The PDK used here is IHP SG13G2 with a modified .lib file: the timing, capacitance and power values were changed, while the .lef, .gds and wire RC files are unchanged. All results below are for the modified .lib, and differ from what the original PDK gives.

File: src/rtl/down_counter_timer_pkg.sv
// Shared definitions for the down_counter_timer block.
//   state_e        : two-state control FSM (IDLE / RUN), 1-bit encoding
//   DEFAULT_WIDTH  : default counter / load-data width
//   DEC_ONE        : step size subtracted by the decrementer each enabled edge
package down_counter_timer_pkg;

    typedef enum logic {
        IDLE = 1'b0,
        RUN  = 1'b1
    } state_e;

    localparam int unsigned DEFAULT_WIDTH = 4;
    localparam int unsigned DEC_ONE       = 1;

endpackage : down_counter_timer_pkg

File: src/rtl/down_counter_timer_counter_dec.sv
// Combinational WIDTH-bit subtract-by-one; the decrementing counterpart of
// the adder used by the up-counter.
//   a : value to decrement
//   y : a - 1 (wraps modulo 2^WIDTH; the caller never applies it at zero)
module counter_dec
    import down_counter_timer_pkg::*;
#(
    parameter int unsigned WIDTH = DEFAULT_WIDTH
) (
    input  logic [WIDTH-1:0] a,
    output logic [WIDTH-1:0] y
);

    always_comb begin
        y = a - WIDTH'(DEC_ONE);
    end

endmodule : counter_dec

File: src/rtl/down_counter_timer.sv
// Loadable, enable-gated down-counter with a one-cycle terminal-count pulse
// and optional auto-reload. Used as an interval timer / prescaler.
//   CLK       : clock, rising edge
//   RESET     : asynchronous reset, active-low
//   LOAD      : load strobe; captures D into the count and reload registers
//   D         : load value
//   EN        : count enable; one step per enabled edge while running
//   RELOAD_EN : at the terminal edge, 1 = restart from last load, 0 = stop
//   O         : current count (registered)
//   TC        : terminal-count pulse, one cycle (registered)
//   BUSY      : high while the FSM is in RUN (registered)
module down_counter_timer
    import down_counter_timer_pkg::*;
#(
    parameter int unsigned WIDTH = DEFAULT_WIDTH
) (
    input  logic             CLK,
    input  logic             RESET,
    input  logic             LOAD,
    input  logic [WIDTH-1:0] D,
    input  logic             EN,
    input  logic             RELOAD_EN,
    output logic [WIDTH-1:0] O,
    output logic             TC,
    output logic             BUSY
);

    state_e           state_q, state_d;
    logic [WIDTH-1:0] cnt_q, cnt_d;
    logic [WIDTH-1:0] rld_q, rld_d;
    logic             tc_q, tc_d;
    logic [WIDTH-1:0] cnt_dec;

    counter_dec #(
        .WIDTH(WIDTH)
    ) u_dec (
        .a(cnt_q),
        .y(cnt_dec)
    );

    // Priority: LOAD, then terminal event, then decrement, then hold.
    // The decrement result is only selected when the count is non-zero,
    // so the count never wraps to all-ones.
    always_comb begin
        state_d = state_q;
        cnt_d   = cnt_q;
        rld_d   = rld_q;
        tc_d    = 1'b0;

        if (LOAD) begin
            cnt_d   = D;
            rld_d   = D;
            state_d = (D != '0) ? RUN : IDLE;
        end else if (state_q == RUN && EN) begin
            if (cnt_q == '0) begin
                tc_d = 1'b1;
                if (RELOAD_EN) begin
                    cnt_d = rld_q;
                end else begin
                    state_d = IDLE;
                end
            end else begin
                cnt_d = cnt_dec;
            end
        end
    end

    always_ff @(posedge CLK or negedge RESET) begin
        if (!RESET) begin
            state_q <= IDLE;
            cnt_q   <= '0;
            rld_q   <= '0;
            tc_q    <= 1'b0;
        end else begin
            state_q <= state_d;
            cnt_q   <= cnt_d;
            rld_q   <= rld_d;
            tc_q    <= tc_d;
        end
    end

    assign O    = cnt_q;
    assign TC   = tc_q;
    assign BUSY = (state_q == RUN);

endmodule : down_counter_timer

File: config.mk
export PLATFORM = ihp-sg13g2
export DESIGN_NAME = down_counter_timer
export DESIGN_NICKNAME = d
export VERILOG_FILES = /design/src/rtl/down_counter_timer_pkg.sv /design/src/rtl/down_counter_timer_counter_dec.sv /design/src/rtl/down_counter_timer.sv
export SDC_FILE = /design/constraint.sdc
export NUM_CORES = 1
export LEC_CHECK = 0
export ABC_AREA = 0
export BUFFER_PORTS_ARGS = -buffer_cell sg13g2_buf_2
export CORE_AREA = 22 22 85 88
export CTS_BUF_LIST = sg13g2_buf_8 sg13g2_buf_16
export DETAILED_ROUTE_END_ITERATION = 6
export DIE_AREA = 0 0 107 110
export GPL_ROUTABILITY_DRIVEN = 0
export LIB_FILES = /design/modified/sg13g2_stdcell_typ_1p20V_25C.lib
export MAX_ROUTING_LAYER = Metal4
export SETUP_SLACK_MARGIN = 0.2
export SLEW_MARGIN = 20
export SYNTH_ARGS = -nofsm -noshare
export SYNTH_HDL_FRONTEND = slang
export SYNTH_SLANG_ARGS = --single-unit
export TNS_END_PERCENT = 50
File: constraint.sdc
create_clock -name CLK -period 2.4 [get_ports CLK]
set_input_delay 0.48 -clock CLK [delete_from_list [all_inputs] [get_ports CLK]]
set_output_delay 0.48 -clock CLK [all_outputs]
set_load 0.01 [all_outputs]
File: ihp-sg13g2_excerpts/config.mk
# From ihp-sg13g2/config.mk (excerpt)
# The design's config.mk overrides what is set with ?=.
export DONT_USE_CELLS += \
sg13g2_lgcp_1 \
sg13g2_sighold \
sg13g2_slgcp_1 \
sg13g2_dfrbp_2
export MIN_ROUTING_LAYER    ?= Metal2
export MAX_ROUTING_LAYER    ?= Metal5
File: ihp-sg13g2_excerpts/tech.lef
# From ihp-sg13g2/lef/sg13g2_tech.lef (excerpt)
LAYER Metal1
  TYPE ROUTING ;
  DIRECTION HORIZONTAL ;
  PITCH 0.42 ;
  WIDTH 0.16 ;
END Metal1
LAYER Metal2
  TYPE ROUTING ;
  DIRECTION VERTICAL ;
  PITCH 0.48 ;
  WIDTH 0.20 ;
END Metal2
LAYER Metal3
  TYPE ROUTING ;
  DIRECTION HORIZONTAL ;
  PITCH 0.42 ;
  WIDTH 0.20 ;
END Metal3
LAYER Metal4
  TYPE ROUTING ;
  DIRECTION VERTICAL ;
  PITCH 0.48 ;
  WIDTH 0.20 ;
END Metal4
LAYER Metal5
  TYPE ROUTING ;
  DIRECTION HORIZONTAL ;
  PITCH 0.42 ;
  WIDTH 0.20 ;
END Metal5
# From ihp-sg13g2/lef/sg13g2_stdcell.lef (excerpt)
SITE CoreSite
  CLASS CORE ;
  SIZE 0.48 BY 3.78 ;
END CoreSite
File: ihp-sg13g2_excerpts/setRC.tcl
# From ihp-sg13g2/setRC.tcl (excerpt)
# kohm/um and pF/um, for estimates until the routed wires are extracted.
set_layer_rc -layer Metal2 -resistance 2.53519E-03 -capacitance 1.69121E-04
set_layer_rc -layer Metal3 -resistance 1.54329E-03 -capacitance 1.82832E-04
set_layer_rc -layer Metal4 -resistance 6.31424E-04 -capacitance 1.66454E-04
set_layer_rc -layer Metal5 -resistance 6.84051E-04 -capacitance 8.57431E-05
set_wire_rc -signal -resistance 2.07259E-03 -capacitance 1.73072E-04
set_wire_rc -clock -resistance 2.48603E-03 -capacitance 1.44812E-04
File: ihp-sg13g2_excerpts/modified/cells.lib
/* modified .lib (not the original values) */
/* Excerpt of the modified library that the flow read. It holds, for a selection of cell families,
   the type with the most total area after synthesis of run 1. It also covers part of the worst
   setup path after synthesis of run 1. Delay tables are given for some arcs of that path, cut to
   the rows and columns near its slews and loads. The other tables are samples, cut to their first
   index points. Other cells, attributes and tables are omitted. */
/* /design/modified/sg13g2_stdcell_typ_1p20V_25C.lib (modified) */
library (sg13g2_stdcell_typ_1p20V_25C) {
  delay_model : table_lookup;
  capacitive_load_unit (1,pf);
  leakage_power_unit : "1pW";
  time_unit : "1ns";
  voltage_unit : "1V";
  input_threshold_pct_fall : 50;
  input_threshold_pct_rise : 50;
  nom_voltage : 1.2;
  output_threshold_pct_fall : 50;
  output_threshold_pct_rise : 50;
  slew_lower_threshold_pct_fall : 20;
  slew_lower_threshold_pct_rise : 20;
  slew_upper_threshold_pct_fall : 80;
  slew_upper_threshold_pct_rise : 80;
  power_lut_template (POWER_7x7ds1) {
    variable_1 : input_transition_time;
    variable_2 : total_output_net_capacitance;
  }
  lu_table_template (TIMING_DELAY_7x7ds1) {
    variable_1 : input_net_transition;
    variable_2 : total_output_net_capacitance;
  }
  power_lut_template (passive_POWER_7x1ds1) {
    variable_1 : input_transition_time;
  }
  cell (sg13g2_a21oi_1) {
    area : 9.072;
    cell_leakage_power : 89.2921;
    pin (Y) {
      direction : "output";
      function : "!((A1*A2)+B1)";
      max_capacitance : 0.3;
      timing () {
        related_pin : "A1";
        timing_sense : negative_unate;
        timing_type : combinational;
        cell_rise (TIMING_DELAY_7x7ds1) {
          index_1 ("0.0186, 0.0966, 0.174");
          index_2 ("0.001, 0.0234, 0.039");
          values ( \
            "0.0440956, 0.167981, 0.252612", \
            "0.0682889, 0.198492, 0.283522", \
            "0.0815324, 0.224145, 0.310256" \
          );
        }
      }
      internal_power () {
        related_pin : "B1";
        rise_power (POWER_7x7ds1) {
          index_1 ("0.0186, 0.0966, 0.174");
          index_2 ("0.001, 0.0234, 0.039");
          values ( \
            "0.0024914, 0.00298849, 0.00294263", \
            "0.00242536, 0.00271201, 0.00276537", \
            "0.00259645, 0.00262697, 0.00269307" \
          );
        }
      }
    }
    pin (A1) {
      direction : "input";
      capacitance : 0.00295364;
      rise_capacitance : 0.0029262;
      fall_capacitance : 0.00298108;
    }
    pin (A2) {
      direction : "input";
      capacitance : 0.0029885;
      rise_capacitance : 0.0030339;
      fall_capacitance : 0.0029431;
    }
    pin (B1) {
      direction : "input";
      capacitance : 0.00282072;
      rise_capacitance : 0.00288982;
      fall_capacitance : 0.00275163;
    }
  }
  cell (sg13g2_buf_1) {
    area : 7.2576;
    cell_leakage_power : 93.7694;
    pin (X) {
      direction : "output";
      function : "A";
      max_capacitance : 0.3;
      timing () {
        related_pin : "A";
        timing_sense : positive_unate;
        timing_type : combinational;
        cell_rise (TIMING_DELAY_7x7ds1) {
          index_1 ("0.0186, 0.0966, 0.174");
          index_2 ("0.001, 0.0234, 0.039");
          values ( \
            "0.0631201, 0.14645, 0.201792", \
            "0.105377, 0.18952, 0.244951", \
            "0.131811, 0.216889, 0.272216" \
          );
        }
      }
    }
    pin (A) {
      direction : "input";
      capacitance : 0.00235393;
      rise_capacitance : 0.00238444;
      fall_capacitance : 0.00232341;
    }
  }
  cell (sg13g2_dfrbpq_1) {
    area : 48.9888;
    cell_leakage_power : 347.151;
    pin (Q) {
      direction : "output";
      function : "IQ";
      max_capacitance : 0.3;
      timing () {
        related_pin : "CLK";
        timing_sense : non_unate;
        timing_type : rising_edge;
        cell_rise (TIMING_DELAY_7x7ds1) {
          index_1 ("0.0186, 0.0966, 0.174");
          index_2 ("0.001, 0.0234");
          values ( \
            "0.186011, 0.263652", \
            "0.230721, 0.309045", \
            "0.261267, 0.339448" \
          );
        }
      }
    }
    pin (CLK) {
      direction : "input";
      capacitance : 0.00351749;
      rise_capacitance : 0.00377107;
      fall_capacitance : 0.00322165;
      internal_power () {
        rise_power (passive_POWER_7x1ds1) {
          index_1 ("0.0186, 0.0966");
          values ( \
            "0.0153551, 0.0148181" \
          );
        }
      }
    }
    pin (D) {
      direction : "input";
      capacitance : 0.00180292;
      rise_capacitance : 0.0017901;
      fall_capacitance : 0.00181574;
    }
    pin (RESET_B) {
      direction : "input";
      capacitance : 0.00646006;
      rise_capacitance : 0.00647267;
      fall_capacitance : 0.00644954;
    }
    ff (IQ,IQN) {
      clear : "RESET_B'";
      clocked_on : "CLK";
      next_state : "D";
    }
  }
  cell (sg13g2_inv_1) {
    area : 5.4432;
    cell_leakage_power : 35.2818;
    pin (Y) {
      direction : "output";
      function : "!(A)";
      max_capacitance : 0.3;
      timing () {
        related_pin : "A";
        timing_sense : negative_unate;
        timing_type : combinational;
        cell_rise (TIMING_DELAY_7x7ds1) {
          index_1 ("0.0186, 0.0966");
          index_2 ("0.001, 0.0234");
          values ( \
            "0.0195365, 0.0806521", \
            "0.0378417, 0.12101" \
          );
        }
      }
    }
    pin (A) {
      direction : "input";
      capacitance : 0.00301082;
      rise_capacitance : 0.00306516;
      fall_capacitance : 0.0029565;
    }
  }
  cell (sg13g2_mux2_1) {
    area : 18.144;
    cell_leakage_power : 221.705;
    pin (X) {
      direction : "output";
      function : "(!S*A0)+(S*A1)";
      max_capacitance : 0.3;
      timing () {
        related_pin : "A0";
        timing_sense : positive_unate;
        timing_type : combinational;
        cell_rise (TIMING_DELAY_7x7ds1) {
          index_1 ("0.0186, 0.0966");
          index_2 ("0.001, 0.0234, 0.039");
          values ( \
            "0.0824283, 0.156109, 0.202423", \
            "0.119481, 0.193509, 0.239924" \
          );
        }
      }
      internal_power () {
        related_pin : "S";
        rise_power (POWER_7x7ds1) {
          index_1 ("0.0186, 0.0966");
          index_2 ("0.001, 0.0234");
          values ( \
            "0.00998445, 0.0104031", \
            "0.00988397, 0.0102814" \
          );
        }
      }
    }
    pin (A0) {
      direction : "input";
      capacitance : 0.00308641;
      rise_capacitance : 0.00313354;
      fall_capacitance : 0.00303927;
    }
    pin (A1) {
      direction : "input";
      capacitance : 0.00320192;
      rise_capacitance : 0.00324886;
      fall_capacitance : 0.00315498;
    }
    pin (S) {
      direction : "input";
      capacitance : 0.00560584;
      rise_capacitance : 0.00565721;
      fall_capacitance : 0.00555447;
    }
  }
  cell (sg13g2_nand2_1) {
    area : 7.2576;
    cell_leakage_power : 47.9349;
    pin (Y) {
      direction : "output";
      function : "!(A*B)";
      max_capacitance : 0.3;
    }
    pin (A) {
      direction : "input";
      capacitance : 0.00291479;
      rise_capacitance : 0.00295692;
      fall_capacitance : 0.00287266;
    }
    pin (B) {
      direction : "input";
      capacitance : 0.0030079;
      rise_capacitance : 0.00312699;
      fall_capacitance : 0.0028888;
    }
  }
  cell (sg13g2_nand2_2) {
    area : 10.8864;
    pin (Y) {
      direction : "output";
      function : "!(A*B)";
      max_capacitance : 0.6;
      timing () {
        related_pin : "B";
        timing_sense : negative_unate;
        timing_type : combinational;
        cell_fall (TIMING_DELAY_7x7ds1) {
          index_1 ("0.0186, 0.0966");
          index_2 ("0.001, 0.0468");
          values ( \
            "0.0342106, 0.135849", \
            "0.0585026, 0.173556" \
          );
        }
      }
    }
    pin (A) {
      direction : "input";
      capacitance : 0.00564754;
      rise_capacitance : 0.00574106;
      fall_capacitance : 0.00555402;
    }
    pin (B) {
      direction : "input";
      capacitance : 0.00577026;
      rise_capacitance : 0.00601183;
      fall_capacitance : 0.00552869;
    }
  }
  cell (sg13g2_nor3_1) {
    area : 9.072;
    cell_leakage_power : 55.1488;
    pin (Y) {
      direction : "output";
      function : "!(A+B+C)";
      max_capacitance : 0.3;
      timing () {
        related_pin : "A";
        timing_sense : negative_unate;
        timing_type : combinational;
        cell_rise (TIMING_DELAY_7x7ds1) {
          index_1 ("0.0186, 0.0966, 0.174");
          index_2 ("0.001, 0.0234, 0.039");
          values ( \
            "0.0767666, 0.275602, 0.412142", \
            "0.10234, 0.302984, 0.439952", \
            "0.117871, 0.324683, 0.461865" \
          );
        }
      }
    }
    pin (A) {
      direction : "input";
      capacitance : 0.00298087;
      rise_capacitance : 0.00294043;
      fall_capacitance : 0.0030213;
    }
    pin (B) {
      direction : "input";
      capacitance : 0.00299204;
      rise_capacitance : 0.00298252;
      fall_capacitance : 0.00300156;
    }
    pin (C) {
      direction : "input";
      capacitance : 0.00286977;
      rise_capacitance : 0.00294642;
      fall_capacitance : 0.00279313;
    }
  }
  cell (sg13g2_o21ai_1) {
    area : 9.072;
    cell_leakage_power : 84.8488;
    pin (Y) {
      direction : "output";
      function : "!((A1+A2)*B1)";
      max_capacitance : 0.3;
      timing () {
        related_pin : "A1";
        timing_sense : negative_unate;
        timing_type : combinational;
        cell_rise (TIMING_DELAY_7x7ds1) {
          index_1 ("0.0186, 0.0966");
          index_2 ("0.001, 0.0234, 0.039");
          values ( \
            "0.0755309, 0.252699, 0.374012", \
            "0.107744, 0.289316, 0.410949" \
          );
        }
      }
    }
    pin (A1) {
      direction : "input";
      capacitance : 0.00333783;
      rise_capacitance : 0.00342954;
      fall_capacitance : 0.00324613;
    }
    pin (A2) {
      direction : "input";
      capacitance : 0.00330719;
      rise_capacitance : 0.00349226;
      fall_capacitance : 0.00312212;
    }
    pin (B1) {
      direction : "input";
      capacitance : 0.00317753;
      rise_capacitance : 0.00326662;
      fall_capacitance : 0.00308844;
    }
  }
  cell (sg13g2_or3_1) {
    area : 12.7008;
    cell_leakage_power : 99.9769;
    pin (X) {
      direction : "output";
      function : "(A+B+C)";
      max_capacitance : 0.3;
      timing () {
        related_pin : "B";
        timing_sense : positive_unate;
        timing_type : combinational;
        cell_fall (TIMING_DELAY_7x7ds1) {
          index_1 ("0.0186, 0.0966, 0.174");
          index_2 ("0.001, 0.0234, 0.039");
          values ( \
            "0.180631, 0.286363, 0.339716", \
            "0.220344, 0.326453, 0.380381", \
            "0.249808, 0.358148, 0.412432" \
          );
        }
      }
      timing () {
        related_pin : "C";
        timing_sense : positive_unate;
        timing_type : combinational;
        cell_fall (TIMING_DELAY_7x7ds1) {
          index_1 ("0.0186, 0.0966");
          index_2 ("0.001, 0.0234, 0.039");
          values ( \
            "0.158822, 0.264178, 0.318333", \
            "0.19924, 0.305513, 0.359241" \
          );
        }
      }
    }
    pin (A) {
      direction : "input";
      capacitance : 0.00308713;
      rise_capacitance : 0.00309972;
      fall_capacitance : 0.00307456;
    }
    pin (B) {
      direction : "input";
      capacitance : 0.00300788;
      rise_capacitance : 0.00305161;
      fall_capacitance : 0.00296415;
    }
    pin (C) {
      direction : "input";
      capacitance : 0.00285967;
      rise_capacitance : 0.00297427;
      fall_capacitance : 0.00274507;
    }
  }
}
# results with the modified .lib
Use of the excerpt's cells after synthesis of run 1:

Cells by type
* dfrbpq_1: count 10, area of all instances 489.9 um^2
* a21oi_1: count 8, area of all instances 72.6 um^2
* mux2_1: count 4, area of all instances 72.6 um^2
* or3_1: count 3, area of all instances 38.1 um^2
* nor3_1: count 4, area of all instances 36.3 um^2
* inv_1: count 4, area of all instances 21.8 um^2
* o21ai_1: count 2, area of all instances 18.1 um^2
* nand2_1: count 2, area of all instances 14.5 um^2
* nand2_2: count 1, area of all instances 10.9 um^2
* buf_1: count 1, area of all instances 7.3 um^2
* types not in the excerpt (5): count 8, area of all instances 86.9 um^2
* total: count 47, area of all instances 868.9 um^2

Worst setup path after synthesis of run 1, arc by arc:

Ideal clock, no wire load.

* kind: input port to flip-flop
* input arrival: 0.4800 ns

Arcs
* nand2_2: timing arc B to Y, transitions rise to fall, input slew 0.0000 ns, fanout 6, output load 0.0172 pF, arc delay 0.0632 ns, output arrival 0.5432 ns
* or3_1: timing arc C to X, transitions fall to fall, input slew 0.0764 ns, fanout 4, output load 0.0117 pF, arc delay 0.2394 ns, output arrival 0.7826 ns
* or3_1: timing arc B to X, transitions fall to fall, input slew 0.0853 ns, fanout 1, output load 0.0030 pF, arc delay 0.2240 ns, output arrival 1.0066 ns
* a21oi_1: timing arc A1 to Y, transitions fall to rise, input slew 0.0486 ns, fanout 1, output load 0.0018 pF, arc delay 0.0579 ns, output arrival 1.0644 ns

* arrival time: 1.0644 ns
* required time: 2.2536 ns
* slack: 1.1892 ns

# results with the modified .lib
==> flow_summary.json, run 1 <==
{
  "rr_startpoint": "O[2]",
  "dpl-instance-area_um2": 1000,
  "cts_resized": 0,
  "num_rows": 17,
  "antenna_found_initial": 0,
  "use_metal2_pct": 5.68,
  "die_y_um": 110,
  "fin_crit_ns": 1.20,
  "drt_iter0_drc": 51,
  "tap_cells": 0,
  "outcome": "completed",
  "fillers": 295,
  "rsz0062_at_grt": "false",
  "synth-main-ff-cell": "dfrbpq_1",
  "drv_slew": 0,
  "synth-seq-area-share_pct": 56.4,
  "final_area_um2": 1070,
  "start_util_pct": 21.5,
  "grt_max_degree": 9,
  "cp-end-kind": "flop",
  "postSynthCellCount": 47,
  "criticalPathCategory": "input port to flop",
  "instances_no_fill": 65,
  "area_growth_pct": 23.6,
  "synth_top_cell_area_share_pct": 56.4,
  "setup_tns_ns": 0,
  "vdd_drop_max_mv": 1.90,
  "power_mw": 0.587,
  "clk_pin_slew_ns": 0.03,
  "die_area_um2": 11800,
  "ys_seq_elements": 10,
  "grt_pass1_vias": 392,
  "clock_sinks": 10,
  "fmaxAchievable_mhz": 835,
  "synth-warning-count": 1,
  "cp_max_fo": 6,
  "synth_cell_type_count": 15,
  "via_per_inst": 6.06,
  "syn_nets": 56,
  "via_count": 394,
  "netlist_area_um2": 869,
  "tritoncts": "built",
  "clk_latency_ns": 0.16,
  "regArea_um2": 490,
  "nets": 76,
  "synth_top_area_cell": "dfrbpq_1",
  "io_pins": 15,
  "cts_buffers": 3,
  "die_width_um": 107,
  "drt_wl_total_um": 1700,
  "synth_commonest_cells": "dfrbpq_1 (10), a21oi_1 (8)",
  "clock_skew_ns": 0.000589,
  "r2r_cells": 4,
  "max_cap_viol_count": 0,
  "grt_pass1_wl_um": 2580,
  "whs_path_depth": 1,
  "crit_path_start_kind": "input port",
  "setup_viol": 0,
  "grt_use_metal4_pct": 0,
  "crit_required_ns": 2.42,
  "core_area_um2": 4040,
  "yosysMostFrequentCell": "dfrbpq_1",
  "p_per_area_nw_per_um2": 546,
  "r2r-end": "O[0]",
  "multi_input_area_um2": 350,
  "ant_nets": 0,
  "wire_per_inst_um": 26.2,
  "dr.pass1.iters": 4,
  "ff2ff_setup_slack_ns": 1.33,
  "drc_errors": 0,
  "cts_setup_buffers": 0,
  "holdBufCountCts": 0,
  "drive_gt1_share_pct": 27.7,
  "clock_path_buffers": 2,
  "hp-class": "flop to flop",
  "htreeDepth": 1,
  "fanout_violations": 0,
  "hold_viol_final": 0,
  "cts_root_buffer": "buf_8",
  "cp.arrival_ns": 1.22,
  "hold_start": "rld_q[0]",
  "port_buffers": 14,
  "power_leakage_nw": 150,
  "top_usage_layer": "Metal2",
  "overflow": 0,
  "synth_area_leaders": "dfrbpq_1 (56%), a21oi_1 (8.4%), mux2_1 (8.4%)",
  "avgSynthCellArea_um2": 18.5,
  "whs_endpoint": "rld_q[0]",
  "numPlacedInstances": 62,
  "slew_headroom_pct": 86.5,
  "dp_hpwl_um": 1380,
  "grt_usage_pct": 3.11,
  "layout_worst_path_cycle_share_pct": 49.9,
  "metal3_usage_pct": 3.54,
  "antenna_cells": 0,
  "tightestPinTransition_ns": 0.338
}
[sequential cells by signal, summed over array words and instances (netlist names)]
name and cells:
TC 1, BUSY 1, rld_q 4, O 4
[worst max-delay path by stage]
stage	startpoint	to	slack (ns)	cells after the start
after global placement	EN	O[2]	1.07	5
final	EN	O[2]	1.20	5
after floorplan	EN	O[2]	1.19	4
after detailed placement	EN	O[2]	1.05	5
after CTS	EN	O[2]	1.22	5
after global routing	EN	O[2]	1.16	5
[area by class of cell]
cell class                 instances  share of cell area [%]
clock buffer                       3                    6.59
sequential                        10                    45.6
inverter                           4                    2.03
multi-input combinational         32                    32.6
timing repair buffer              16                    13.2
[cells in the final DEF, fill, tap and decap left out, types with 2 or more instances in the layout]
cell type	instances
a22oi_1	4
o21ai_1	2
buf_1	2
buf_2	14
a21oi_1	8
nand2_1	2
mux2_1	4
buf_8	3
or3_1	3
dfrbpq_1	10
inv_1	4
nor3_1	4
[report_power, final]
group          switching [mW]  total [mW]  internal [mW]
clock                  0.0466       0.204          0.157
sequential            0.00923       0.338          0.328
combinational          0.0186      0.0450         0.0263
[logic make-up (layout without fill, tap and decap cells)]
group | Yosys count | in the layout | share of synthesized area (%)
AO/OA/AOI/OAI | 15 | 15 | 16.9
buffers and inverters | 5 | 23 | 3.34
flip-flops | 10 | 10 | 56.4
multiplexers | 4 | 4 | 8.35
AND/OR/NAND/NOR | 13 | 13 | 15.0
[worst max-delay path, cell delays in order]
cell	delay, ns
buf_2	0.08
nand2_2	0.09
or3_1	0.27
or3_1	0.24
a21oi_1	0.06
[routing by layer]
layer / vias up / wire, um
Metal5: - / 0
Metal4: 0 / 3
Metal3: 2 / 789
Metal2: 178 / 909
Metal1: 214 / -
[metrics by stage]
| stage | worst slack, ns | hold WS [ns] | utilization [%] |
|---|---|---|---|
| floorplan | 1.19 | 0.349 | - |
| global placement | 1.07 | 0.365 | 24.8 |
| detailed placement | 1.05 | 0.369 | 24.8 |
| CTS | 1.22 | 0.382 | 26.6 |
| global route | 1.16 | 0.396 | 26.6 |
| finish | 1.20 | 0.375 | 26.6 |
No activity file was read; power rests on OpenSTA's default activity.
==> inputs of run 2 (changes only) <==
--- a/config.mk
+++ b/config.mk
@@ -5,7 +5,7 @@
 export SDC_FILE = /design/constraint.sdc
 export NUM_CORES = 1
 export LEC_CHECK = 0
-export ABC_AREA = 0
+export ABC_AREA = 1
 export BUFFER_PORTS_ARGS = -buffer_cell sg13g2_buf_2
 export CORE_AREA = 22 22 85 88
 export CTS_BUF_LIST = sg13g2_buf_8 sg13g2_buf_16
==> constraint.sdc (replaced) <==
create_clock -name CLK -period 1.05 [get_ports CLK]
set_input_delay 0.21 -clock CLK [delete_from_list [all_inputs] [get_ports CLK]]
set_output_delay 0.21 -clock CLK [all_outputs]
set_load 0.01 [all_outputs]
# results with the modified .lib
==> run 2 against run 1 <==
Critical path depth grew 1. Critical path type is now flop to flop. Clock skew grew 0.0014 ns. Hold slack lost 0.098 ns. Largest power group unchanged. Cell area grew 23%. Highest routed layer unchanged. Clock power grew 130%. Register-to-register slack lost 1.3 ns. Critical endpoint is now O[1]. Final cell count grew 52%.
==> flow_summary.json, run 2 <==
{
  "drv_slew": 0,
  "clk_pin_slew_ns": 0.04,
  "wire_per_inst_um": 23.1,
  "swShare_pct": 16.9,
  "yosysMostFrequentCell": "nand2_1",
  "r2r_cells": 6,
  "critPathMaxStageDelay_ns": 0.22,
  "whs_path_depth": 3,
  "crit_path_frequent_cell": "nand2_2",
  "overflow": 0,
  "whs_endpoint": "rld_q[2]",
  "die_y_um": 110,
  "core_area_um2": 4040,
  "fanout_violations": 0,
  "dr.pass1.iters": 4,
  "synth-seq-area-share_pct": 50.4,
  "dpl-instance-area_um2": 1130,
  "crit_required_ns": 1.08,
  "cp-end-kind": "flop",
  "io_pins": 15,
  "grt_pass1_vias": 533,
  "ant_nets": 0,
  "wl_metal4_um": 63,
  "dp_hpwl_um": 1600,
  "final_cell_mix": "nand2_1 (14), buf_2 (14), buf_1 (9)",
  "drt_iter0_drc": 54,
  "synth_top_cell_area_share_pct": 50.4,
  "cts_buffers": 3,
  "holdBufCountCts": 0,
  "cp_top_family": "simple AND/OR/NAND/NOR gates",
  "r2r-end": "O[1]",
  "fmaxAchievable_mhz": 980,
  "synth_top_area_cell": "dfrbpq_1",
  "tap_cells": 0,
  "hp-class": "input port to flop",
  "metal2_length_um": 1410,
  "num_rows": 17,
  "htreeDepth": 1,
  "p_per_area_nw_per_um2": 1210,
  "vdd_drop_max_mv": 3.14,
  "p_int_mw": 1.33,
  "netlist_area_um2": 973,
  "cp_slowest_cell": "dfrbpq_2",
  "clock_path_buffers": 2,
  "grt_pass1_wl_um": 3400,
  "layout_worst_path_cycle_share_pct": 97.2,
  "drt_wl_total_um": 2290,
  "clock_sinks": 10,
  "area_growth_pct": 36.2,
  "synth-main-ff-cell": "dfrbpq_1",
  "die_area_um2": 11800,
  "syn_nets": 79,
  "synth_commonest_cells": "nand2_1 (20), dfrbpq_1 (10), inv_1 (9), o21ai_1 (6)",
  "tritoncts": "built",
  "die_width_um": 107,
  "rr_startpoint": "O[1]",
  "tightestPinTransition_ns": 0.184,
  "fin_crit_ns": 1.02,
  "cp_max_fo": 7,
  "clockPowerShare_pct": 29.5,
  "synth_area_leaders": "dfrbpq_1 (50%), nand2_1 (15%), o21ai_1 (5.6%)",
  "avgSynthCellArea_um2": 13.9,
  "ff2ff_setup_slack_ns": 0.03,
  "start_util_pct": 24.1,
  "p_comb_share_pct": 19.6,
  "cts_root_buffer": "buf_8",
  "nets": 109,
  "rsz0062_at_grt": "true",
  "postSynthCellCount": 70,
  "grt_max_degree": 9,
  "drc_errors": 0,
  "via_per_inst": 5.80,
  "cp.arrival_ns": 1.05,
  "fin_util_pct": 32.8,
  "antenna_cells": 0,
  "cp_num_buf_inv": 0,
  "clock_skew_ns": 0.00202,
  "hold_start": "D[2]",
  "crit_path_start_kind": "flop",
  "criticalPathCategory": "flop to flop",
  "power_leakage_nw": 138,
  "drive_gt1_share_pct": 35.4,
  "setup_viol": 0,
  "dr_wl_metal3_um": 819,
  "final_area_um2": 1320,
  "seqPwrFrac_pct": 50.9,
  "port_buffers": 14,
  "clk_latency_ns": 0.16,
  "grt_usage_pct": 3.80,
  "synth-warning-count": 1,
  "p_sw_mw": 0.271,
  "path_cells": "nor2_2, nand4_1, nand2_2, nand2_2, nand2_2, nand2_2",
  "power_mw": 1.60,
  "ys_seq_elements": 10,
  "hold_viol_final": 0,
  "slew_headroom_pct": 92.6,
  "via_count": 574,
  "synth_cell_type_count": 15,
  "antenna_found_initial": 0,
  "outcome": "completed",
  "max_cap_viol_count": 0
}
## run 2: cell type report
type | count | area, um2
clock buffers | 3 | 70.8
clock inverters | 1 | 5.44
fillers | 285 | 2720
inverters | 10 | 59.9
multi-input cells | 49 | 439
flip-flops and latches | 10 | 495
repair buffers | 26 | 254
## run 2: timing repair
| item | CTS | global route |
|---|---|---|
| setup buffers | 5 | 3 |
| setup endpoints to repair | 6 | 8 |
| gates resized for setup | 1 | 11 |
| pin swaps | 2 | 3 |
## run 2: worst min-delay path: cells and delay by family
family / cells / cell delay, ns
compound gates: 1 / 0.06
buf+inv: 1 / 0.07
simple gates: 1 / 0.06
## run 2: power by group through the flow
stage	Combinational (mW)	Clock, mW	Sequential, mW
finish	0.315	0.473	0.816
global route	0.339	0.492	0.819
CTS	0.236	0.477	0.810
detailed placement	0.204	0	0.823
global placement	0.204	0	0.822
floorplan	0.0998	0	0.830
## run 2: how the worst max path moves through the flow
stage	cells after the start	end	from
floorplan	6	O[2]	O[1]
global placement	7	O[1]	LOAD
detailed placement	6	O[2]	O[1]
CTS	6	O[1]	O[0]
global route	6	O[1]	O[1]
finish	6	O[1]	O[1]
## run 2: cells by family after synthesis
| logic type | count (synthesis) | synth area share (%) |
|---|---|---|
| flip-flops | 10 | 50.4 |
| AND/OR/NAND/NOR | 39 | 33.6 |
| buffers and inverters | 11 | 6.72 |
| AO/OA/AOI/OAI | 10 | 9.33 |
## run 2: per-stage QoR
step / setup TNS [ns] / cells / setup slack, ns / hold WS, ns
floorplan: 0 / 70 / 0.178 / 0.308
detailed placement: 0 / 87 / 0.101 / 0.331
global route: -0.151 / 99 / -0.0483 / 0.295
CTS: 0 / 96 / 0.144 / 0.266
finish: 0 / 99 / 0.0295 / 0.277
global placement: 0 / 87 / 0.133 / 0.330
## run 2: metal layers
layer	up-vias	track usage (%)	share of wire, %
Metal1	297	-	-
Metal3	12	3.57	36
Metal2	265	7.88	61
Metal4	0	0	2.8
Metal5	-	-	0
==> inputs of run 3 (changes only) <==
==> constraint.sdc (replaced) <==
create_clock -name CLK -period 1.15 [get_ports CLK]
set_input_delay 0.23 -clock CLK [delete_from_list [all_inputs] [get_ports CLK]]
set_output_delay 0.23 -clock CLK [all_outputs]
set_load 0.01 [all_outputs]
# results with the modified .lib
==> run 3 against run 2 <==
Clock power shrank 8.9%. Hold slack gained 0.0060 ns. Combinational power shrank 30%. Via count grew 0.17%. Critical path type unchanged. Highest routed layer unchanged.
==> flow_summary.json, run 3 (synthesis gave the netlist of run 2 again) <==
{
  "outcome": "completed",
  "fmaxAchievable_mhz": 1020,
  "seqPwrFrac_pct": 53.6,
  "cp-end-kind": "flop",
  "regArea_um2": 495,
  "drt_wl_total_um": 2250,
  "via_count": 575,
  "antenna_cells": 0,
  "cp.arrival_ns": 1.01,
  "grt_pass1_wl_um": 3440,
  "antenna_found_initial": 0,
  "place_ws_ns": 0.129,
  "clock_sinks": 10,
  "setup_tns_ns": 0,
  "clk_latency_ns": 0.16,
  "criticalPathCategory": "flop to flop",
  "critPathMaxStageDelay_ns": 0.24,
  "max_cap_viol_count": 0,
  "cp_num_buf_inv": 1,
  "swShare_pct": 17.1,
  "clock_skew_ns": 0.000938,
  "grt_pass1_vias": 572,
  "vdd_drop_max_mv": 6.28,
  "multi_input_area_um2": 439,
  "die_area_um2": 11800,
  "layout_worst_path_cycle_share_pct": 85.6,
  "overflow": 0,
  "crit_path_frequent_cell": "nand2_1",
  "core_area_um2": 4040,
  "nets": 105,
  "dp_hpwl_um": 1650,
  "clk_pin_slew_ns": 0.04,
  "drt_iter0_drc": 38,
  "power_leakage_nw": 139,
  "path_cells": "nor2_2, buf_1, nand4_1, nand2_1, nand2_1, nand2_2, nand2_1",
  "metal2_length_um": 1310,
  "area_growth_pct": 28.9,
  "drc_errors": 0,
  "wl_metal4_um": 115,
  "start_util_pct": 24.1,
  "die_width_um": 107,
  "final_cell_mix": "buf_2 (16), nand2_1 (14), nand2_2 (8)",
  "p_comb_share_pct": 15.7,
  "num_rows": 17,
  "ant_nets": 0,
  "tritoncts": "built",
  "dr_wl_metal3_um": 826,
  "cp_slowest_cell": "dfrbpq_2",
  "cts_root_buffer": "buf_8",
  "die_y_um": 110,
  "slew_headroom_pct": 93.4,
  "mostFrequentLayoutCell": "buf_2",
  "crit_required_ns": 1.18,
  "power_mw": 1.40,
  "port_buffers": 14,
  "htreeDepth": 1,
  "wire_per_inst_um": 23.9,
  "p_int_mw": 1.16,
  "cts_buffers": 3,
  "p_per_area_nw_per_um2": 1120,
  "clock_path_buffers": 2,
  "io_pins": 15,
  "fin_ws_ns": 0.166,
  "cp_top_family": "simple AND/OR/NAND/NOR gates",
  "drv_slew": 0,
  "dr.pass1.iters": 4,
  "hold_viol_final": 0,
  "whs_ns": 0.283,
  "hp-class": "input port to flop",
  "tightestPinTransition_ns": 0.166,
  "fillers": 292,
  "grt_max_degree": 9,
  "via_per_inst": 6.12,
  "crit_path_start_kind": "flop",
  "p_sw_mw": 0.240,
  "clockPowerShare_pct": 30.7,
  "tap_cells": 0,
  "fanout_violations": 0,
  "cp_max_fo": 4,
  "grt_usage_pct": 3.91,
  "drive_gt1_share_pct": 36.2,
  "setup_viol": 0,
  "rsz0062_at_grt": "true",
  "fin_crit_ns": 0.984
}
-- run 3: cell types whose count changed in the layout (fill, tap and decap cells not counted) --
cell	change
inv_1	-1
buf_4	-1
buf_2	+2
buf_8	-2
buf_1	-3
-- run 3: worst paths after layout --
path | startpoint | end | slack (ns) | cells past startpoint
max in group asynchronous | RESET | O[0] | 0.53 | 2
min | EN | TC | 0.28 | 3
max reg2reg | O[1] | O[0] | 0.17 | 7
min in group asynchronous | RESET | O[3] | 0.40 | 1
max | O[1] | O[0] | 0.17 | 7
min reg2reg | rld_q[3] | rld_q[3] | 0.34 | 2
-- run 3: power groups by stage --
stage,clock [mW],combinational (mW),sequential (mW)
CTS,0.435,0.201,0.749
finish,0.431,0.220,0.751
detailed placement,0,0.176,0.752
global route,0.449,0.241,0.755
global placement,0,0.176,0.751
floorplan,0,0.0906,0.753
-- run 3: cell type report --
class / instances / share of cell area [%]
inverters: 10 / 4.78
clock buffers: 3 / 5.64
flip-flops and latches: 10 / 39.5
multi-input cells: 49 / 35.0
repair buffers: 22 / 15.1
-- run 3: what timing repair did --
action / in CTS / in global routing
setup buffers: 4 / 1
resized for setup: 3 / 8
setup endpoints to repair: 5 / 5
pin swaps: 2 / 5
hold buffers: 0 / 0
-- run 3: tightest hold or removal path, delay by kind of cell --
kind | cells | cell delay [ns]
buffers and inverters | 1 | 0.07
AND/OR/NAND/NOR | 2 | 0.11
-- run 3: metal layers --
metal	GRT usage [%]	vias up	share of wire (%)
Metal1	-	287	-
Metal2	7.68	264	58
Metal3	3.89	24	37
Metal4	0.163	0	5.1
Metal5	-	-	0
-- run 3: stage by stage --
stage,cells,util (%),area [um2]
2_1_floorplan,70,-,973
6_report,94,31.0,1250
3_3_place_gp,86,27.6,1110
5_1_grt,94,31.0,1250
3_5_place_dp,86,27.6,1110
4_1_cts,93,30.2,1220
